`config.mk`:
```
export PLATFORM = ihp-sg13g2
export DESIGN_NAME = inst_fetch_ctrl_flat
export DESIGN_NICKNAME = d
export VERILOG_FILES = /design/src/rtl/inst_fetch_ctrl_pkg.sv /design/src/rtl/inst_fetch_ctrl_if.sv /design/src/rtl/inst_fetch_ctrl_fifo.sv /design/src/rtl/inst_fetch_ctrl.sv /design/src/flat_wrapper.sv
export SDC_FILE = /design/constraint.sdc
export NUM_CORES = 1
export LEC_CHECK = 0
export BUFFER_PORTS_ARGS = -buffer_cell sg13g2_buf_4
export CORE_AREA = 18 18 206 349
export DETAILED_ROUTE_END_ITERATION = 8
export DIE_AREA = 0 0 224 367
export GPL_TIMING_DRIVEN = 0
export PLACE_DENSITY = 0.73
export SKIP_CTS_REPAIR_TIMING = 1
export SYNTH_ARGS = -nofsm -noshare
export SYNTH_HDL_FRONTEND = slang
export SYNTH_SLANG_ARGS = --single-unit
export TNS_END_PERCENT = 1
```
`constraint.sdc`:
```
create_clock -name clk_in -period 5.9 [get_ports clk_in]
set_clock_uncertainty 0.15 [all_clocks]
set_input_delay 0.59 -clock clk_in [delete_from_list [all_inputs] [get_ports clk_in]]
set_output_delay 0.59 -clock clk_in [all_outputs]
set_load 0.005 [all_outputs]
```
`src/rtl/inst_fetch_ctrl_pkg.sv`:
```
// Shared types for the instruction fetch controller:
// FSM encoding, prefetch entry layout and sequential-PC helper.
package inst_fetch_ctrl_pkg;

  localparam int          IFQ_DEPTH  = 4;
  localparam logic [31:0] INST_BYTES = 32'd4;

  typedef enum logic [1:0] {
    IF_FETCH = 2'd0,
    IF_WAIT  = 2'd1,
    IF_DRAIN = 2'd2
  } if_state_e;

  typedef struct packed {
    logic [31:0] addr;
    logic [31:0] inst;
  } fetch_entry_t;

  function automatic logic [31:0] seq_pc(
    input logic [31:0] pc
  );
    return pc + INST_BYTES;
  endfunction

endpackage

```
`src/rtl/inst_fetch_ctrl_if.sv`:
```
// I-cache and decoder side signals of the fetch controller.
// master = fetch controller, slave = i-cache/decoder environment.
interface inst_fetch_ctrl_if;

  logic        icache_req;
  logic [31:0] icache_addr;
  logic        icache_ack;
  logic [31:0] icache_inst;
  logic        dec_valid;
  logic [31:0] dec_inst;
  logic [31:0] dec_inst_addr;
  logic        start_decoder;
  logic        issue_signal;
  logic [31:0] next_pc;
  logic        wrong_predicted;
  logic [31:0] correct_pc;

  modport master (
    output icache_req,
    output icache_addr,
    input  icache_ack,
    input  icache_inst,
    output dec_valid,
    output dec_inst,
    output dec_inst_addr,
    output start_decoder,
    input  issue_signal,
    input  next_pc,
    input  wrong_predicted,
    input  correct_pc
  );

  modport slave (
    input  icache_req,
    input  icache_addr,
    output icache_ack,
    output icache_inst,
    input  dec_valid,
    input  dec_inst,
    input  dec_inst_addr,
    input  start_decoder,
    output issue_signal,
    output next_pc,
    output wrong_predicted,
    output correct_pc
  );

endinterface

```
`src/rtl/inst_fetch_ctrl_fifo.sv`:
```
// Prefetch FIFO: circular buffer of {addr, inst} entries.
// Clear wins over push/pop; en_in low freezes everything.
module inst_fetch_ctrl_fifo
  import inst_fetch_ctrl_pkg::*;
#(
  parameter int DEPTH = IFQ_DEPTH
) (
  input  logic         clk_in,
  input  logic         rst_in,
  input  logic         en_in,
  input  logic         clear,
  input  logic         push,
  input  logic         pop,
  input  fetch_entry_t wdata,
  output fetch_entry_t head,
  output logic         full,
  output logic         empty
);

  localparam int AW = $clog2(DEPTH);
  localparam int CW = AW + 1;

  fetch_entry_t  mem_q [DEPTH];
  fetch_entry_t  mem_d [DEPTH];
  logic [AW-1:0] rd_ptr_q, rd_ptr_d;
  logic [AW-1:0] wr_ptr_q, wr_ptr_d;
  logic [CW-1:0] count_q, count_d;
  logic          do_pop;

  assign empty  = (count_q == '0);
  assign full   = (count_q == CW'(DEPTH));
  assign head   = mem_q[rd_ptr_q];
  assign do_pop = pop && !empty;

  always_comb begin
    mem_d    = mem_q;
    rd_ptr_d = rd_ptr_q;
    wr_ptr_d = wr_ptr_q;
    count_d  = count_q;
    if (clear) begin
      rd_ptr_d = '0;
      wr_ptr_d = '0;
      count_d  = '0;
    end else begin
      if (push) begin
        mem_d[wr_ptr_q] = wdata;
        wr_ptr_d = wr_ptr_q + AW'(1);
      end
      if (do_pop) begin
        rd_ptr_d = rd_ptr_q + AW'(1);
      end
      unique case ({push, do_pop})
        2'b10:   count_d = count_q + CW'(1);
        2'b01:   count_d = count_q - CW'(1);
        default: count_d = count_q;
      endcase
    end
  end

  always_ff @(posedge clk_in or negedge rst_in) begin
    if (!rst_in) begin
      for (int i = 0; i < DEPTH; i++) begin
        mem_q[i] <= '0;
      end
      rd_ptr_q <= '0;
      wr_ptr_q <= '0;
      count_q  <= '0;
    end else if (en_in) begin
      mem_q    <= mem_d;
      rd_ptr_q <= rd_ptr_d;
      wr_ptr_q <= wr_ptr_d;
      count_q  <= count_d;
    end
  end

endmodule

```
`src/rtl/inst_fetch_ctrl.sv`:
```
// Instruction fetch controller: i-cache request FSM feeding a
// prefetch FIFO whose head is offered to the decoder.
module inst_fetch_ctrl
  import inst_fetch_ctrl_pkg::*;
#(
  parameter int          QDEPTH   = IFQ_DEPTH,
  parameter logic [31:0] RESET_PC = 32'h0
) (
  input logic              clk_in,
  input logic              rst_in,
  input logic              rdy_in,
  inst_fetch_ctrl_if.master bus
);

  if_state_e    state_q, state_d;
  logic [31:0]  fetch_pc_q, fetch_pc_d;
  logic [31:0]  addr_q, addr_d;
  logic         req_q, req_d;

  fetch_entry_t head;
  fetch_entry_t wdata;
  logic         full, empty;
  logic         flush, pop, redirect, clear, push;
  logic [31:0]  target;

  // Flush outranks issue; a popped head whose successor is not
  // sequential restarts fetch at next_pc.
  assign flush    = bus.wrong_predicted;
  assign pop      = bus.issue_signal && !empty && !flush;
  assign redirect = pop && (bus.next_pc != seq_pc(head.addr));
  assign clear    = flush || redirect;
  assign target   = flush ? bus.correct_pc : bus.next_pc;
  assign push     = (state_q == IF_WAIT) && bus.icache_ack && !clear;
  assign wdata    = '{addr: fetch_pc_q, inst: bus.icache_inst};

  inst_fetch_ctrl_fifo #(
    .DEPTH (QDEPTH)
  ) u_fifo (
    .clk_in (clk_in),
    .rst_in (rst_in),
    .en_in  (rdy_in),
    .clear  (clear),
    .push   (push),
    .pop    (pop),
    .wdata  (wdata),
    .head   (head),
    .full   (full),
    .empty  (empty)
  );

  always_comb begin
    state_d    = state_q;
    fetch_pc_d = fetch_pc_q;
    req_d      = req_q;
    addr_d     = addr_q;
    unique case (state_q)
      IF_FETCH: begin
        if (clear) begin
          fetch_pc_d = target;
        end else if (!full) begin
          req_d   = 1'b1;
          addr_d  = fetch_pc_q;
          state_d = IF_WAIT;
        end
      end
      IF_WAIT: begin
        if (clear) begin
          fetch_pc_d = target;
          if (bus.icache_ack) begin
            req_d   = 1'b0;
            state_d = IF_FETCH;
          end else begin
            state_d = IF_DRAIN;
          end
        end else if (bus.icache_ack) begin
          fetch_pc_d = seq_pc(fetch_pc_q);
          req_d      = 1'b0;
          state_d    = IF_FETCH;
        end
      end
      IF_DRAIN: begin
        if (clear) begin
          fetch_pc_d = target;
        end
        if (bus.icache_ack) begin
          req_d   = 1'b0;
          state_d = IF_FETCH;
        end
      end
      default: begin
        req_d   = 1'b0;
        state_d = IF_FETCH;
      end
    endcase
  end

  always_ff @(posedge clk_in or negedge rst_in) begin
    if (!rst_in) begin
      state_q    <= IF_FETCH;
      fetch_pc_q <= RESET_PC;
      req_q      <= 1'b0;
      addr_q     <= '0;
    end else if (rdy_in) begin
      state_q    <= state_d;
      fetch_pc_q <= fetch_pc_d;
      req_q      <= req_d;
      addr_q     <= addr_d;
    end
  end

  assign bus.icache_req    = req_q;
  assign bus.icache_addr   = addr_q;
  assign bus.dec_valid     = !empty;
  assign bus.dec_inst      = head.inst;
  assign bus.dec_inst_addr = head.addr;
  assign bus.start_decoder = !empty && !bus.wrong_predicted;

endmodule

```
`src/flat_wrapper.sv`:
```
// flat-port wrapper written by rule: the top's interface ports become plain ports
module inst_fetch_ctrl_flat import inst_fetch_ctrl_pkg::*;
#(
  parameter int          QDEPTH   = IFQ_DEPTH,
  parameter logic [31:0] RESET_PC = 32'h0
)
  (clk_in, rst_in, rdy_in, bus_icache_req, bus_icache_addr, bus_icache_ack, bus_icache_inst, bus_dec_valid, bus_dec_inst, bus_dec_inst_addr, bus_start_decoder, bus_issue_signal, bus_next_pc, bus_wrong_predicted, bus_correct_pc);
  inst_fetch_ctrl_if bus_i ();
  input logic clk_in;
  input logic rst_in;
  input logic rdy_in;
  output wire logic [$bits(bus_i.icache_req)-1:0] bus_icache_req;
  output wire logic [$bits(bus_i.icache_addr)-1:0] bus_icache_addr;
  input wire logic [$bits(bus_i.icache_ack)-1:0] bus_icache_ack;
  input wire logic [$bits(bus_i.icache_inst)-1:0] bus_icache_inst;
  output wire logic [$bits(bus_i.dec_valid)-1:0] bus_dec_valid;
  output wire logic [$bits(bus_i.dec_inst)-1:0] bus_dec_inst;
  output wire logic [$bits(bus_i.dec_inst_addr)-1:0] bus_dec_inst_addr;
  output wire logic [$bits(bus_i.start_decoder)-1:0] bus_start_decoder;
  input wire logic [$bits(bus_i.issue_signal)-1:0] bus_issue_signal;
  input wire logic [$bits(bus_i.next_pc)-1:0] bus_next_pc;
  input wire logic [$bits(bus_i.wrong_predicted)-1:0] bus_wrong_predicted;
  input wire logic [$bits(bus_i.correct_pc)-1:0] bus_correct_pc;
  assign bus_icache_req = bus_i.icache_req;
  assign bus_icache_addr = bus_i.icache_addr;
  assign bus_i.icache_ack = bus_icache_ack;
  assign bus_i.icache_inst = bus_icache_inst;
  assign bus_dec_valid = bus_i.dec_valid;
  assign bus_dec_inst = bus_i.dec_inst;
  assign bus_dec_inst_addr = bus_i.dec_inst_addr;
  assign bus_start_decoder = bus_i.start_decoder;
  assign bus_i.issue_signal = bus_issue_signal;
  assign bus_i.next_pc = bus_next_pc;
  assign bus_i.wrong_predicted = bus_wrong_predicted;
  assign bus_i.correct_pc = bus_correct_pc;
  inst_fetch_ctrl #(.QDEPTH(QDEPTH), .RESET_PC(RESET_PC)) u_core (.clk_in(clk_in), .rst_in(rst_in), .rdy_in(rdy_in), .bus(bus_i));
endmodule
```
# ---- Yosys cells after proc, flatten, opt, wreduce, memory -nomap -nowiden
# Index checks and enable logic that the tools add are counted.
# Widths: inputs -> output; s select.
dict set report classes {
  addsub 6
  magnitude_cmp 3
  eq_ne 11
  n_mux 27
  bitwise 4
  n_reduce_logical 28
}
# operator count
set ops {}
lappend ops {{$bwmux 256} 1}
lappend ops {{$mux 64} 3}
lappend ops {{$bmux 64 s2} 1}
lappend ops {{$demux 64 s2} 1}
lappend ops {{$mux 32} 4}
lappend ops {{$add 32x3->32 const B} 2}
lappend ops {{$pmux 32 s2} 1}
lappend ops {{$ne 32x32->1} 1}
lappend ops {{$mux 2} 9}
lappend ops {{$reduce_and 4->1} 3}
lappend ops {{$logic_and 1x1->1} 8}
lappend ops {{$ge 3x3->1 const B} 2}
lappend ops {{$not 2->3} 2}
lappend ops {{$pmux 2 s3} 1}
lappend ops {{$pmux 3 s2} 1}
lappend ops {{$reduce_and 2->1} 3}
lappend ops {{$reduce_and 3->1} 2}
lappend ops {{$reduce_bool 2->1} 3}
lappend ops {{$add 2x1->2 const B} 2}
lappend ops {{$eq 2x1->1 const B} 2}
lappend ops {{$eq 2x2->1 const B} 2}
lappend ops {{$ne 2x1->1 const B} 2}
lappend ops {{$ne 2x2->1 const B} 2}
lappend ops {{$reduce_or 2->1} 2}
lappend ops {{other kinds (14)} 19}
dict set report word_totals {
  reg_bits 330
  output_inout_bits 99
  wordCells 94
}

# ---- Longest topological paths before layout
# Gate-level depths: netlist of run 1.
dict set report logic_depth {
  word_depth 13
  depth_mapped 20
  depth_no_buf 10
}

# ---- Cells and area by module
# From an unflattened synthesis of run 1, not the netlist that was laid out.
dict set report unflattened {
  cells_unflattened 1266
  hier_area_um2 30827.6
}
# mod instances cells_each area_per_inst_um2
set modules_own_cells {}
lappend modules_own_cells {inst_fetch_ctrl_fifo 1 693 22063.0}
lappend modules_own_cells {inst_fetch_ctrl 1 573 8764.6}

# ---- Worst setup path after synthesis of run 1
# Ideal clock, no wire load.
dict set report synth_path {
  path_type {register to register}
  start {register u_core.u_fifo.rd_ptr_q[0]}
  end {register u_core.u_fifo.mem_q[188] (netlist bit)}
  setup_time_ns 0.122
  t_arrival_ns 2.489
  t_required_ns 5.628
  setup_slack_ns 3.139
  stages_incl_launch_ff 20
  synth_period_minus_slack_ns 2.761
  cell_sequence {dfrbpq_1 -> buf_16 -> buf_16 -> mux4_1 -> buf_4 -> nand4_1 -> buf_4 -> nor4_1 -> mux2_1 -> a221oi_1 -> and4_1 -> nand3_1 -> buf_4 -> nand2_2 -> buf_8 -> and4_1 -> buf_4 -> buf_16 -> buf_16 -> mux2_1}
}
dict set report synth_between {
  elab_chain_cells 11
}
# element line
set synth_lines {}
lappend synth_lines {{start: declaration} inst_fetch_ctrl_fifo.sv:25} ;# logic [AW-1:0] rd_ptr_q, rd_ptr_d;
lappend synth_lines {{start signal: assignment} inst_fetch_ctrl_fifo.sv:70} ;# rd_ptr_q <= rd_ptr_d;
lappend synth_lines {{$not 2->3 (implied by the code) (*)} inst_fetch_ctrl_fifo.sv:32} ;# assign head = mem_q[rd_ptr_q];
lappend synth_lines {{$bmux 64 s2 (*)} inst_fetch_ctrl_fifo.sv:32}
lappend synth_lines {{$mux 64 (implied by the code) (*) (2 in a row)} inst_fetch_ctrl_fifo.sv:32}
lappend synth_lines {{net bus_dec_inst_addr[12]} flat_wrapper.sv:18} ;# output wire logic [$bits(bus_i.dec_inst_addr)-1:0] bus_dec_inst_addr;
lappend synth_lines {{$add 32x3->32 (*)} inst_fetch_ctrl_pkg.sv:22} ;# return pc + INST_BYTES;
lappend synth_lines {{$ne 32x32->1 (*)} inst_fetch_ctrl.sv:30} ;# assign redirect = pop && (bus.next_pc != seq_pc(head.addr));
lappend synth_lines {{$logic_and 1x1->1 (*)} inst_fetch_ctrl.sv:30}
lappend synth_lines {{$logic_or 1x1->1 (*)} inst_fetch_ctrl.sv:31} ;# assign clear = flush || redirect;
lappend synth_lines {{$logic_not 1->1} inst_fetch_ctrl.sv:33} ;# assign push = (state_q == IF_WAIT) && bus.icache_ack && !clear;
lappend synth_lines {{$logic_and 1x1->1} inst_fetch_ctrl.sv:33}
lappend synth_lines {{$reduce_and 3->1 (no source line) (*)} --}
lappend synth_lines {{end signal: assignment} inst_fetch_ctrl_fifo.sv:69} ;# mem_q <= mem_d;
lappend synth_lines {{end: declaration} inst_fetch_ctrl_fifo.sv:23} ;# fetch_entry_t mem_q [DEPTH];
# Mark *: on every way through the listed nets, which the timed path passes. The rest lies on a longest branch. The select of a mux whose other input is x is not followed.
# A chain may end at the register's enable or synchronous reset.

# ---- Worst setup path in the final report of run 1
dict set report layout_path {
  start {register u_core.u_fifo.rd_ptr_q[1]}
  end {register u_core.u_fifo.mem_q[243] (netlist bit)}
}
dict set report layout_between {
  elab_chain_cells 11
}
# element line
set layout_lines {}
lappend layout_lines {{$not 2->3 (implied by the code) (*)} inst_fetch_ctrl_fifo.sv:32}
lappend layout_lines {{$bmux 64 s2 (*)} inst_fetch_ctrl_fifo.sv:32}
lappend layout_lines {{$mux 64 (implied by the code) (*) (2 in a row)} inst_fetch_ctrl_fifo.sv:32}
lappend layout_lines {{$add 32x3->32 (*)} inst_fetch_ctrl_pkg.sv:22}
lappend layout_lines {{$ne 32x32->1 (*)} inst_fetch_ctrl.sv:30}
lappend layout_lines {{$logic_and 1x1->1 (*)} inst_fetch_ctrl.sv:30}
lappend layout_lines {{$logic_or 1x1->1 (*)} inst_fetch_ctrl.sv:31}
lappend layout_lines {{$logic_not 1->1} inst_fetch_ctrl.sv:33}
lappend layout_lines {{$logic_and 1x1->1} inst_fetch_ctrl.sv:33}
lappend layout_lines {{$reduce_and 3->1 (no source line) (*)} --}
# Mark *: on every way between the ends. The rest lies on a longest branch, timed or not. The select of a mux whose other input is x is not followed.

==> results of run 1 <==
==> flip-flops by register name, summed over array words and instances, names as in the netlist <==
signal	cells
u_core.state_q	2
u_core.u_fifo.rd_ptr_q	2
u_core.fetch_pc_q	32
u_core.u_fifo.count_q	3
u_core.u_fifo.wr_ptr_q	2
u_core.bus.icache_req	1
u_core.bus.icache_addr	32
u_core.u_fifo.mem_q	256
==> cell families after synthesis <==
kind of cell / synth area share, %
AO/OA/AOI/OAI: 5.35
flip-flops: 51.0
multiplexers: 25.3
XOR/XNOR: 1.37
buffers and inverters: 9.10
AND/OR/NAND/NOR: 7.89
==> worst min-delay path, stage by stage, from the launching register on <==
cell and delay [ns]:
dfrbpq_1 0.18, o21ai_1 0.05, nand2_1 0.05
==> cell usage in the layout (no fill, tap or decap), drive strengths merged, types with 11 or more instances in the layout <==
master / n
inv: 41
nand2: 39
nor4: 21
nand3b: 11
nor2: 37
o21ai: 74
a21oi: 36
nand4: 17
nand3: 26
a221oi: 28
nor2b: 11
nand2b: 28
a21o: 15
dfrbpq: 330
mux2: 308
buf: 556
xnor2: 20
mux4: 64
and2: 14
nor3: 18
==> area by class of cell <==
| cell class | instances | area [µm²] | area share, % |
|---|---|---|---|
| flip-flops and latches | 330 | 16200 | 42.4 |
| multi-input cells | 821 | 12700 | 33.2 |
| repair buffers | 332 | 3790 | 9.94 |
| plain buffers | 166 | 2660 | 6.98 |
| clock buffers | 58 | 2630 | 6.90 |
| inverters | 41 | 223 | 0.585 |
==> stage by stage <==
stage | hold slack, ns | instance area (µm²) | power (W)
6_report | 0.160 | 38100 | 0.00804
5_1_grt | 0.172 | 38100 | 0.00831
4_1_cts | 0.159 | 38100 | 0.00805
3_5_place_dp | 0.150 | 35500 | 0.00593
3_3_place_gp | 0.143 | 34500 | 0.00584
2_1_floorplan | 0.131 | 31700 | 0.00504
==> how the worst min path moves through the flow <==
| stage | startpoint | endpoint | cells after the start |
|---|---|---|---|
| after floorplan | u_core.bus.icache_req | u_core.bus.icache_req | 2 |
| after global placement | u_core.bus.icache_req | u_core.bus.icache_req | 2 |
| after detailed placement | u_core.bus.icache_req | u_core.bus.icache_req | 2 |
| after CTS | u_core.bus.icache_req | u_core.bus.icache_req | 2 |
| after global routing | u_core.u_fifo.mem_q[95] | u_core.u_fifo.mem_q[95] | 1 |
| final | u_core.bus.icache_req | u_core.bus.icache_req | 2 |
==> power breakdown <==
group | internal, W | switching (W)
Combinational | 0.00105 | 0.000870
Sequential | 0.00381 | 0.000182
Clock | 0.00143 | 0.000695
Total | 0.00629 | 0.00175
==> metal layers <==
layer | vias up | wire length (µm)
Metal5 | - | 22
Metal4 | 16 | 5560
Metal3 | 491 | 29900
Metal2 | 6218 | 38100
Metal1 | 6012 | -
==> results.sh, run 1 <==
export IMPL_status="finished clean"
export IMPL_cp_depth=24
export IMPL_critical_path_class="register to register"
export IMPL_drt_total_wl_mm=73.6
export IMPL_firstDrtPassIters=5
export IMPL_netlist_area_um2=31700
export IMPL_grtUsagemetal2_pct=31.1
export IMPL_area_growth_pct=20.2
export IMPL_overflow=0
export IMPL_n_antenna_cell=0
export IMPL_crit_buf_inv=14
export IMPL_maxCapViolCount=0
export IMPL_worstSetupStartpoint="u_core.u_fifo.rd_ptr_q[1]"
export IMPL_final_util_pct=61.8
export IMPL_drv_fanout=0
export IMPL_grt_pass1_vias=13003
export IMPL_timing_rr_end="u_core.u_fifo.mem_q[243]"
export IMPL_synth_main_ff_cell="dfrbpq_1"
export IMPL_routabilityCongestion=0.571
export IMPL_nFillCells=2902
export IMPL_io_buffers=190
export IMPL_cp_common_cell="buf_1"
export IMPL_setup_slack_ns=0.791
export IMPL_drtIter0Drc=1045
export IMPL_via_per_inst=7.29
export IMPL_cts_sinks=330
export IMPL_start_kind="register"
export IMPL_cts_buffer_depth=3
export IMPL_tightestPinTransition_ns=0.690
export IMPL_ys_seq_area_share_pct=51.0
export IMPL_cts_max_level=3
export IMPL_die_h_um=367
export IMPL_fin_crit_ns=5.11
export IMPL_synth_largest_area_cell="dfrbpq_1"
export IMPL_clk_pin_slew_worst_paths_ns=0.03
export IMPL_worstPathArrival_ns=5.12
export IMPL_ff2ff_path_depth=24
export IMPL_synth_top_cell_area_share_pct=51.0
export IMPL_antenna_found_initial=0
export IMPL_final_period_utilization_pct=86.6
export IMPL_grtUsagemetal3_pct=16.4
export IMPL_drt_wirelength_per_cell_um=42.1
export IMPL_synthCells=1358
export IMPL_tapCellCount=0
export IMPL_pre_cts_slack_ns=0.382
export IMPL_critPathMaxStageDelay_ns=0.43
export IMPL_yosysUniqueCellTypes=35
export IMPL_crit_chain="buf_4, buf_8, buf_1, buf_8, buf_1, buf_2, buf_1, mux4_1, xor2_1, nor4_1, nand4_1, a221oi_1, and4_1, nand3_1, buf_4, a21oi_2, buf_8, buf_1, nand3_1, buf_8, buf_1, buf_16, buf_1, mux2_1"
export IMPL_synth_fp_nets=1460
export IMPL_die_w_um=224
export IMPL_use_metal4_pct=1.50
export IMPL_r2r_setup_slack_ns=0.79
export IMPL_dp_cells=1690
export IMPL_vias=12737
export IMPL_die_area_um2=82200
export IMPL_synthTopCellsByCount="dfrbpq_1 (330), mux2_1 (308), buf_1 (86)"
export IMPL_avgSynthCellArea_um2=23.4
export IMPL_drtAntennaViolNets=0
export IMPL_yosys_warnings=1
export IMPL_critPathTopFamily="buffers and inverters"
export IMPL_ios=201
export IMPL_synthTopCellsByArea="dfrbpq_1 (51%), mux2_1 (18%), mux4_1 (7.7%), buf_16 (4.0%), o21ai_1 (2.1%)"
export IMPL_layout_nets=1845
export IMPL_yosysMostFrequentCell="dfrbpq_1"
export IMPL_cp_end_kind="register"
export IMPL_start_util_pct=51.4
export IMPL_fmax_mhz=196
export IMPL_grt_max_degree=9
export IMPL_cts_made_buffers=51
export IMPL_ys_ff_latch=330
export IMPL_stdcell_count=1748
export IMPL_cts_root_buf="buf_16"
export IMPL_clk_latency_ns=0.28
export IMPL_leakage_nw=1810
export IMPL_hold_viol=0
export IMPL_drc_errors=0
export IMPL_num_rows=87
export IMPL_critical_path_endpoint="u_core.u_fifo.mem_q[243]"
export IMPL_cts_tree="done"
export IMPL_core_um2=61700
export IMPL_drv_slew=0
export IMPL_slowest_stage="buf_1"
export IMPL_r2r_start="u_core.u_fifo.rd_ptr_q[1]"
export IMPL_relSlewSlack_pct=72.5
export IMPL_grt_busiest_layer="Metal2"
export IMPL_p_per_area_nw_per_um2=211
export IMPL_grtUsageTotal_pct=11.8
export IMPL_hp_class="register to register"
export IMPL_grt_pass1_wl_mm=107
export IMPL_fin_tns_setup_ns=0
export IMPL_setup_violations=0
export IMPL_crit_fanout=8
export IMPL_peakVddDrop_mv=3.73
export IMPL_dp_hpwl_mm=58.9
export IMPL_drive_gt1_share_pct=19.5
export IMPL_rsz0062_at_grt="no"
export IMPL_worstPathRequired_ns=5.91
No activity file was read; power rests on OpenSTA's default activity.
==> run 2: changes to the inputs <==
--- a/config.mk
+++ b/config.mk
@@ -5,12 +5,12 @@
 export SDC_FILE = /design/constraint.sdc
 export NUM_CORES = 1
 export LEC_CHECK = 0
-export BUFFER_PORTS_ARGS = -buffer_cell sg13g2_buf_4
 export CORE_AREA = 18 18 206 349
 export DETAILED_ROUTE_END_ITERATION = 8
 export DIE_AREA = 0 0 224 367
+export DONT_BUFFER_PORTS = 1
 export GPL_TIMING_DRIVEN = 0
-export PLACE_DENSITY = 0.73
+export PLACE_DENSITY = 0.69
 export SKIP_CTS_REPAIR_TIMING = 1
 export SYNTH_ARGS = -nofsm -noshare
 export SYNTH_HDL_FRONTEND = slang
==> run 2 against run 1 <==
Effect of this change:
- register-to-register slack worse by 0.15 ns
- wire length is 3.2% lower
- clock power hardly changed
- critical path type unchanged
- critical path depth stayed put
- non-clock buffer count fell by 247
- utilization is 5.1 points lower
==> results.sh, run 2 (synthesis results as in run 1) <==
export IMPL_status="finished clean"
export IMPL_clk_pin_slew_worst_paths_ns=0.03
export IMPL_n_antenna_cell=0
export IMPL_maxCapViolCount=0
export IMPL_relSlewSlack_pct=69.0
export IMPL_crit_fanout=8
export IMPL_die_area_um2=82200
export IMPL_cts_tree="done"
export IMPL_p_per_area_nw_per_um2=218
export IMPL_drt_wirelength_per_cell_um=47.4
export IMPL_crit_chain="buf_4, buf_8, buf_1, buf_8, buf_1, buf_2, buf_1, mux4_1, xor2_1, nor4_1, nand4_1, a221oi_1, and4_1, nand3_1, buf_4, a21oi_2, buf_8, buf_1, nand3_1, buf_8, buf_1, buf_16, buf_1, mux2_1"
export IMPL_cts_sinks=330
export IMPL_cts_root_buf="buf_16"
export IMPL_io_buffers=0
export IMPL_grt_busiest_layer="Metal2"
export IMPL_ios=201
export IMPL_hold_path_startpoint="u_core.u_fifo.mem_q[170]"
export IMPL_cp_end_kind="register"
export IMPL_routabilityCongestion=0.573
export IMPL_dp_hpwl_mm=54.5
export IMPL_fin_tns_setup_ns=0
export IMPL_fin_area_um2=35000
export IMPL_fin_crit_ns=5.26
export IMPL_die_h_um=367
export IMPL_clk_latency_ns=0.29
export IMPL_drive_gt1_share_pct=9.99
export IMPL_cts_buffer_depth=3
export IMPL_vias=11765
export IMPL_start_util_pct=51.4
export IMPL_start_kind="register"
export IMPL_peakVddDrop_mv=2.95
export IMPL_drc_errors=0
export IMPL_worstPathArrival_ns=5.27
export IMPL_drv_slew=0
export IMPL_hp_class="register to register"
export IMPL_critical_path_class="register to register"
export IMPL_drv_fanout=0
export IMPL_cts_made_buffers=51
export IMPL_setup_violations=0
export IMPL_grt_pass1_wl_mm=102
export IMPL_critPathMaxStageDelay_ns=0.43
export IMPL_hold_depth=1
export IMPL_via_per_inst=7.84
export IMPL_tightestPinTransition_ns=0.777
export IMPL_grt_pass1_vias=11908
export IMPL_overflow=0
export IMPL_tapCellCount=0
export IMPL_ff2ff_path_depth=24
export IMPL_num_rows=87
export IMPL_r2r_start="u_core.u_fifo.rd_ptr_q[1]"
export IMPL_area_growth_pct=10.2
export IMPL_die_w_um=224
export IMPL_layout_nets=1598
export IMPL_grtUsageTotal_pct=11.4
export IMPL_leakage_nw=1970
export IMPL_cp_common_cell="buf_1"
export IMPL_grtUsagemetal3_pct=15.9
export IMPL_core_um2=61700
export IMPL_worstPathRequired_ns=5.91
export IMPL_nFillCells=2980
export IMPL_slowest_stage="buf_1"
export IMPL_drtAntennaViolNets=0
export IMPL_drt_total_wl_mm=71.2
export IMPL_worstSetupStartpoint="u_core.u_fifo.rd_ptr_q[1]"
export IMPL_largest_reg_flops=256
export IMPL_antenna_found_initial=0
export IMPL_drtIter0Drc=965
export IMPL_final_common_cell="dfrbpq_1"
export IMPL_top_register="u_core.u_fifo.mem_q"
export IMPL_final_cell_mix="dfrbpq_1 (330), mux2_1 (308), buf_1 (170)"
export IMPL_grtUsagemetal2_pct=29.5
export IMPL_hold_viol=0
export IMPL_placed_cell_area_um2=32300
export IMPL_fmax_mhz=190
export IMPL_final_period_utilization_pct=89.1
export IMPL_firstDrtPassIters=5
export IMPL_use_metal4_pct=1.96
export IMPL_rsz0062_at_grt="no"
export IMPL_grt_max_degree=331
export IMPL_cts_max_level=3
==> run 2: changes by cell type in the layout (fill, tap and decap cells not counted), sizes merged <==
cell / previous run / this run
buf: 556 / 309
==> run 2: final cells by class <==
cell class | instances | area [µm²] | area share (%)
Sequential cell | 330 | 16200 | 46.2
Multi-Input combinational cell | 821 | 12700 | 36.2
Inverter | 41 | 223 | 0.638
Clock buffer | 58 | 2630 | 7.52
Timing Repair Buffer | 85 | 619 | 1.77
Buffer | 166 | 2660 | 7.62
==> run 2: final timing paths <==
| path | endpoint | slack [ns] |
|---|---|---|
| worst min-delay path | u_core.u_fifo.mem_q[170] | 0.16 |
| worst min register to register | u_core.u_fifo.mem_q[170] | 0.16 |
| worst max register to register | u_core.u_fifo.mem_q[243] | 0.64 |
| worst max-delay path | u_core.u_fifo.mem_q[243] | 0.64 |
| max in group asynchronous | u_core.bus.icache_addr[6] | 4.73 |
| min in group asynchronous | u_core.u_fifo.mem_q[6] | 0.31 |
==> run 2: critical path, delay by kind of cell (launching register included) <==
kind	cells	cell delay, ns
buffers and inverters	14	2.89
and+or+nand+nor	5	1.00
muxes	2	0.46
AOI/OAI and AO/OA	2	0.32
DFF	1	0.17
xor gates and xnor gates	1	0.14
==> run 2: where the power goes <==
| part | switching [W] | internal [W] | total [W] |
|---|---|---|---|
| combinational | 0.000738 | 0.000728 | 0.00147 |
| sequential | 0.000200 | 0.00381 | 0.00401 |
| clock | 0.000705 | 0.00143 | 0.00213 |
| total | 0.00164 | 0.00597 | 0.00761 |
==> run 2: metrics by stage <==
step | util (%) | std cells | setup slack [ns] | hold WS [ns] | power, W
floorplan | - | 1358 | 3.14 | 0.131 | 0.00504
global placement | 51.4 | 1358 | 2.41 | 0.158 | 0.00542
detailed placement | 52.4 | 1443 | 0.224 | 0.161 | 0.00551
CTS | 56.6 | 1501 | 0.196 | 0.168 | 0.00763
global route | 56.7 | 1501 | 0.0713 | 0.172 | 0.00787
finish | 56.7 | 1501 | 0.642 | 0.164 | 0.00761
==> run 2: layer usage <==
layer	routed length, µm	vias to the layer above	share of wire (%)
Metal1	-	5514	-
Metal2	36300	5735	51
Metal3	28900	502	41
Metal4	5950	14	8.4
Metal5	69	-	0.097
==> run 3: changes to the inputs <==
--- a/config.mk
+++ b/config.mk
@@ -5,9 +5,9 @@
 export SDC_FILE = /design/constraint.sdc
 export NUM_CORES = 1
 export LEC_CHECK = 0
-export CORE_AREA = 18 18 206 349
+export CORE_AREA = 18 18 255 282
 export DETAILED_ROUTE_END_ITERATION = 8
-export DIE_AREA = 0 0 224 367
+export DIE_AREA = 0 0 273 300
 export DONT_BUFFER_PORTS = 1
 export GPL_TIMING_DRIVEN = 0
 export PLACE_DENSITY = 0.69
==> run 3 against run 2 <==
Effect of this change:
- combinational power about the same
- worst setup slack worse by 0.070 ns
- utilization down 0.32 points
- via count down 2.8%
- clock power down 7%
- maximum frequency down 1.3%
- non-clock buffer count unchanged
- final cell count unchanged
- largest cell class unchanged
==> results.sh, run 3 (synthesis results as in run 1) <==
export IMPL_worstPathArrival_ns=5.38
export IMPL_drtAntennaViolNets=0
export IMPL_top_register="u_core.u_fifo.mem_q"
export IMPL_final_cell_mix="dfrbpq_1 (330), mux2_1 (308), buf_1 (170)"
export IMPL_p_per_area_nw_per_um2=214
export IMPL_setup_slack_ns=0.572
export IMPL_cts_root_buf="buf_8"
export IMPL_io_buffers=0
export IMPL_grtUsageTotal_pct=10.7
export IMPL_drtIter0Drc=757
export IMPL_largest_reg_flops=256
export IMPL_drt_wirelength_per_cell_um=45.7
export IMPL_fmax_mhz=188
export IMPL_overflow=0
export IMPL_setup_violations=0
export IMPL_dp_hpwl_mm=52.0
export IMPL_tightestPinTransition_ns=0.641
export IMPL_cts_tree="done"
export IMPL_peakVddDrop_mv=2.14
export IMPL_hold_viol=0
export IMPL_grt_max_degree=331
export IMPL_drive_gt1_share_pct=9.99
export IMPL_pre_cts_slack_ns=0.160
export IMPL_drv_fanout=0
export IMPL_wl_metal4_mm=3.24
export IMPL_start_util_pct=51.4
export IMPL_nFillCells=3011
export IMPL_drt_total_wl_mm=68.6
export IMPL_drc_errors=0
export IMPL_cts_sinks=330
export IMPL_rsz0062_at_grt="no"
export IMPL_die_area_um2=81900
export IMPL_n_antenna_cell=0
export IMPL_via_per_inst=7.62
export IMPL_leakage_nw=1970
export IMPL_core_um2=61700
export IMPL_cts_buffer_depth=3
export IMPL_final_period_utilization_pct=90.3
export IMPL_fin_crit_ns=5.33
export IMPL_die_h_um=300
export IMPL_relSlewSlack_pct=74.4
export IMPL_wl_metal3_mm=31.4
export IMPL_cts_made_buffers=51
export IMPL_clk_pin_slew_worst_paths_ns=0.03
export IMPL_drv_slew=0
export IMPL_firstDrtPassIters=4
export IMPL_tapCellCount=0
export IMPL_start_kind="register"
export IMPL_cts_max_level=3
export IMPL_critical_path_class="register to register"
export IMPL_num_rows=69
export IMPL_grt_pass1_vias=11854
export IMPL_hp_class="register to register"
export IMPL_die_w_um=273
export IMPL_routabilityCongestion=0.529
export IMPL_wl_metal2_mm=33.9
export IMPL_worstPathRequired_ns=5.95
export IMPL_vias=11441
export IMPL_ios=201
export IMPL_status="finished clean"
export IMPL_layout_nets=1598
export IMPL_area_growth_pct=9.63
export IMPL_cp_end_kind="register"
export IMPL_antenna_found_initial=0
export IMPL_maxCapViolCount=0
export IMPL_clk_latency_ns=0.33
export IMPL_final_common_cell="dfrbpq_1"
export IMPL_grt_pass1_wl_mm=98.5
export IMPL_fin_tns_setup_ns=0
export IMPL_crit_fanout=8
-- run 3: cell count changes in the layout (fill, tap and decap cells not counted) --
cell and change:
buf_16 -9, buf_8 +9
-- run 3: layer usage --
metal	vias to the layer above	share of wire [%]	global-route usage, %
Metal2	5559	49	25.7
Metal1	5503	-	-
Metal5	-	0.15	0
Metal4	16	4.7	0.476
Metal3	363	46	17.6
-- run 3: worst paths after layout --
kind / from / to / slack (ns) / cells after the start
setup / recovery: u_core.u_fifo.rd_ptr_q[1] / u_core.u_fifo.mem_q[171] / 0.57 / 25
hold / removal: u_core.u_fifo.mem_q[187] / u_core.u_fifo.mem_q[187] / 0.16 / 1
setup reg to reg: u_core.u_fifo.rd_ptr_q[1] / u_core.u_fifo.mem_q[171] / 0.57 / 25
hold reg to reg: u_core.u_fifo.mem_q[187] / u_core.u_fifo.mem_q[187] / 0.16 / 1
max in group asynchronous: rst_in / u_core.bus.icache_addr[8] / 4.86 / 0
min in group asynchronous: rst_in / u_core.u_fifo.mem_q[72] / 0.27 / 0
-- run 3: area by class of cell --
type / instances / area (µm²) / share of cell area, %
sequential: 330 / 16200 / 46.5
timing repair buffer: 85 / 619 / 1.78
multi-input combinational: 821 / 12700 / 36.4
inverter: 41 / 223 / 0.642
buffer: 166 / 2660 / 7.66
clock buffer: 58 / 2430 / 7.00
-- run 3: stage by stage --
stage	hold WS, ns	std cells	power (W)	instance area, µm²	util [%]
2_1_floorplan	0.131	1358	0.00504	31700	-
3_3_place_gp	0.158	1358	0.00540	31700	51.4
3_5_place_dp	0.159	1443	0.00548	32300	52.4
4_1_cts	0.167	1501	0.00746	34800	56.3
5_1_grt	0.174	1501	0.00771	34800	56.3
6_report	0.164	1501	0.00743	34800	56.3
-- run 3: worst max-delay path, stage by stage, from the launching register on --
cell,delay (ns)
dfrbpq_1,0.17
buf_4,0.10
buf_8,0.09
buf_1,0.29
buf_8,0.18
buf_1,0.32
buf_2,0.21
buf_1,0.26
mux4_1,0.26
xor2_1,0.13
nor4_1,0.38
nand4_1,0.30
a221oi_1,0.23
and4_1,0.26
nand3_1,0.10
buf_4,0.12
nand2_2,0.05
buf_8,0.07
buf_1,0.18
and4_1,0.22
buf_4,0.12
buf_16,0.08
buf_2,0.28
buf_16,0.16
buf_1,0.27
mux2_1,0.23
-- run 3: power by group --
| part | total (W) | switching (W) | internal, W |
|---|---|---|---|
| registers | 0.00401 | 0.000199 | 0.00381 |
| logic | 0.00144 | 0.000712 | 0.000727 |
| clock network | 0.00198 | 0.000668 | 0.00131 |
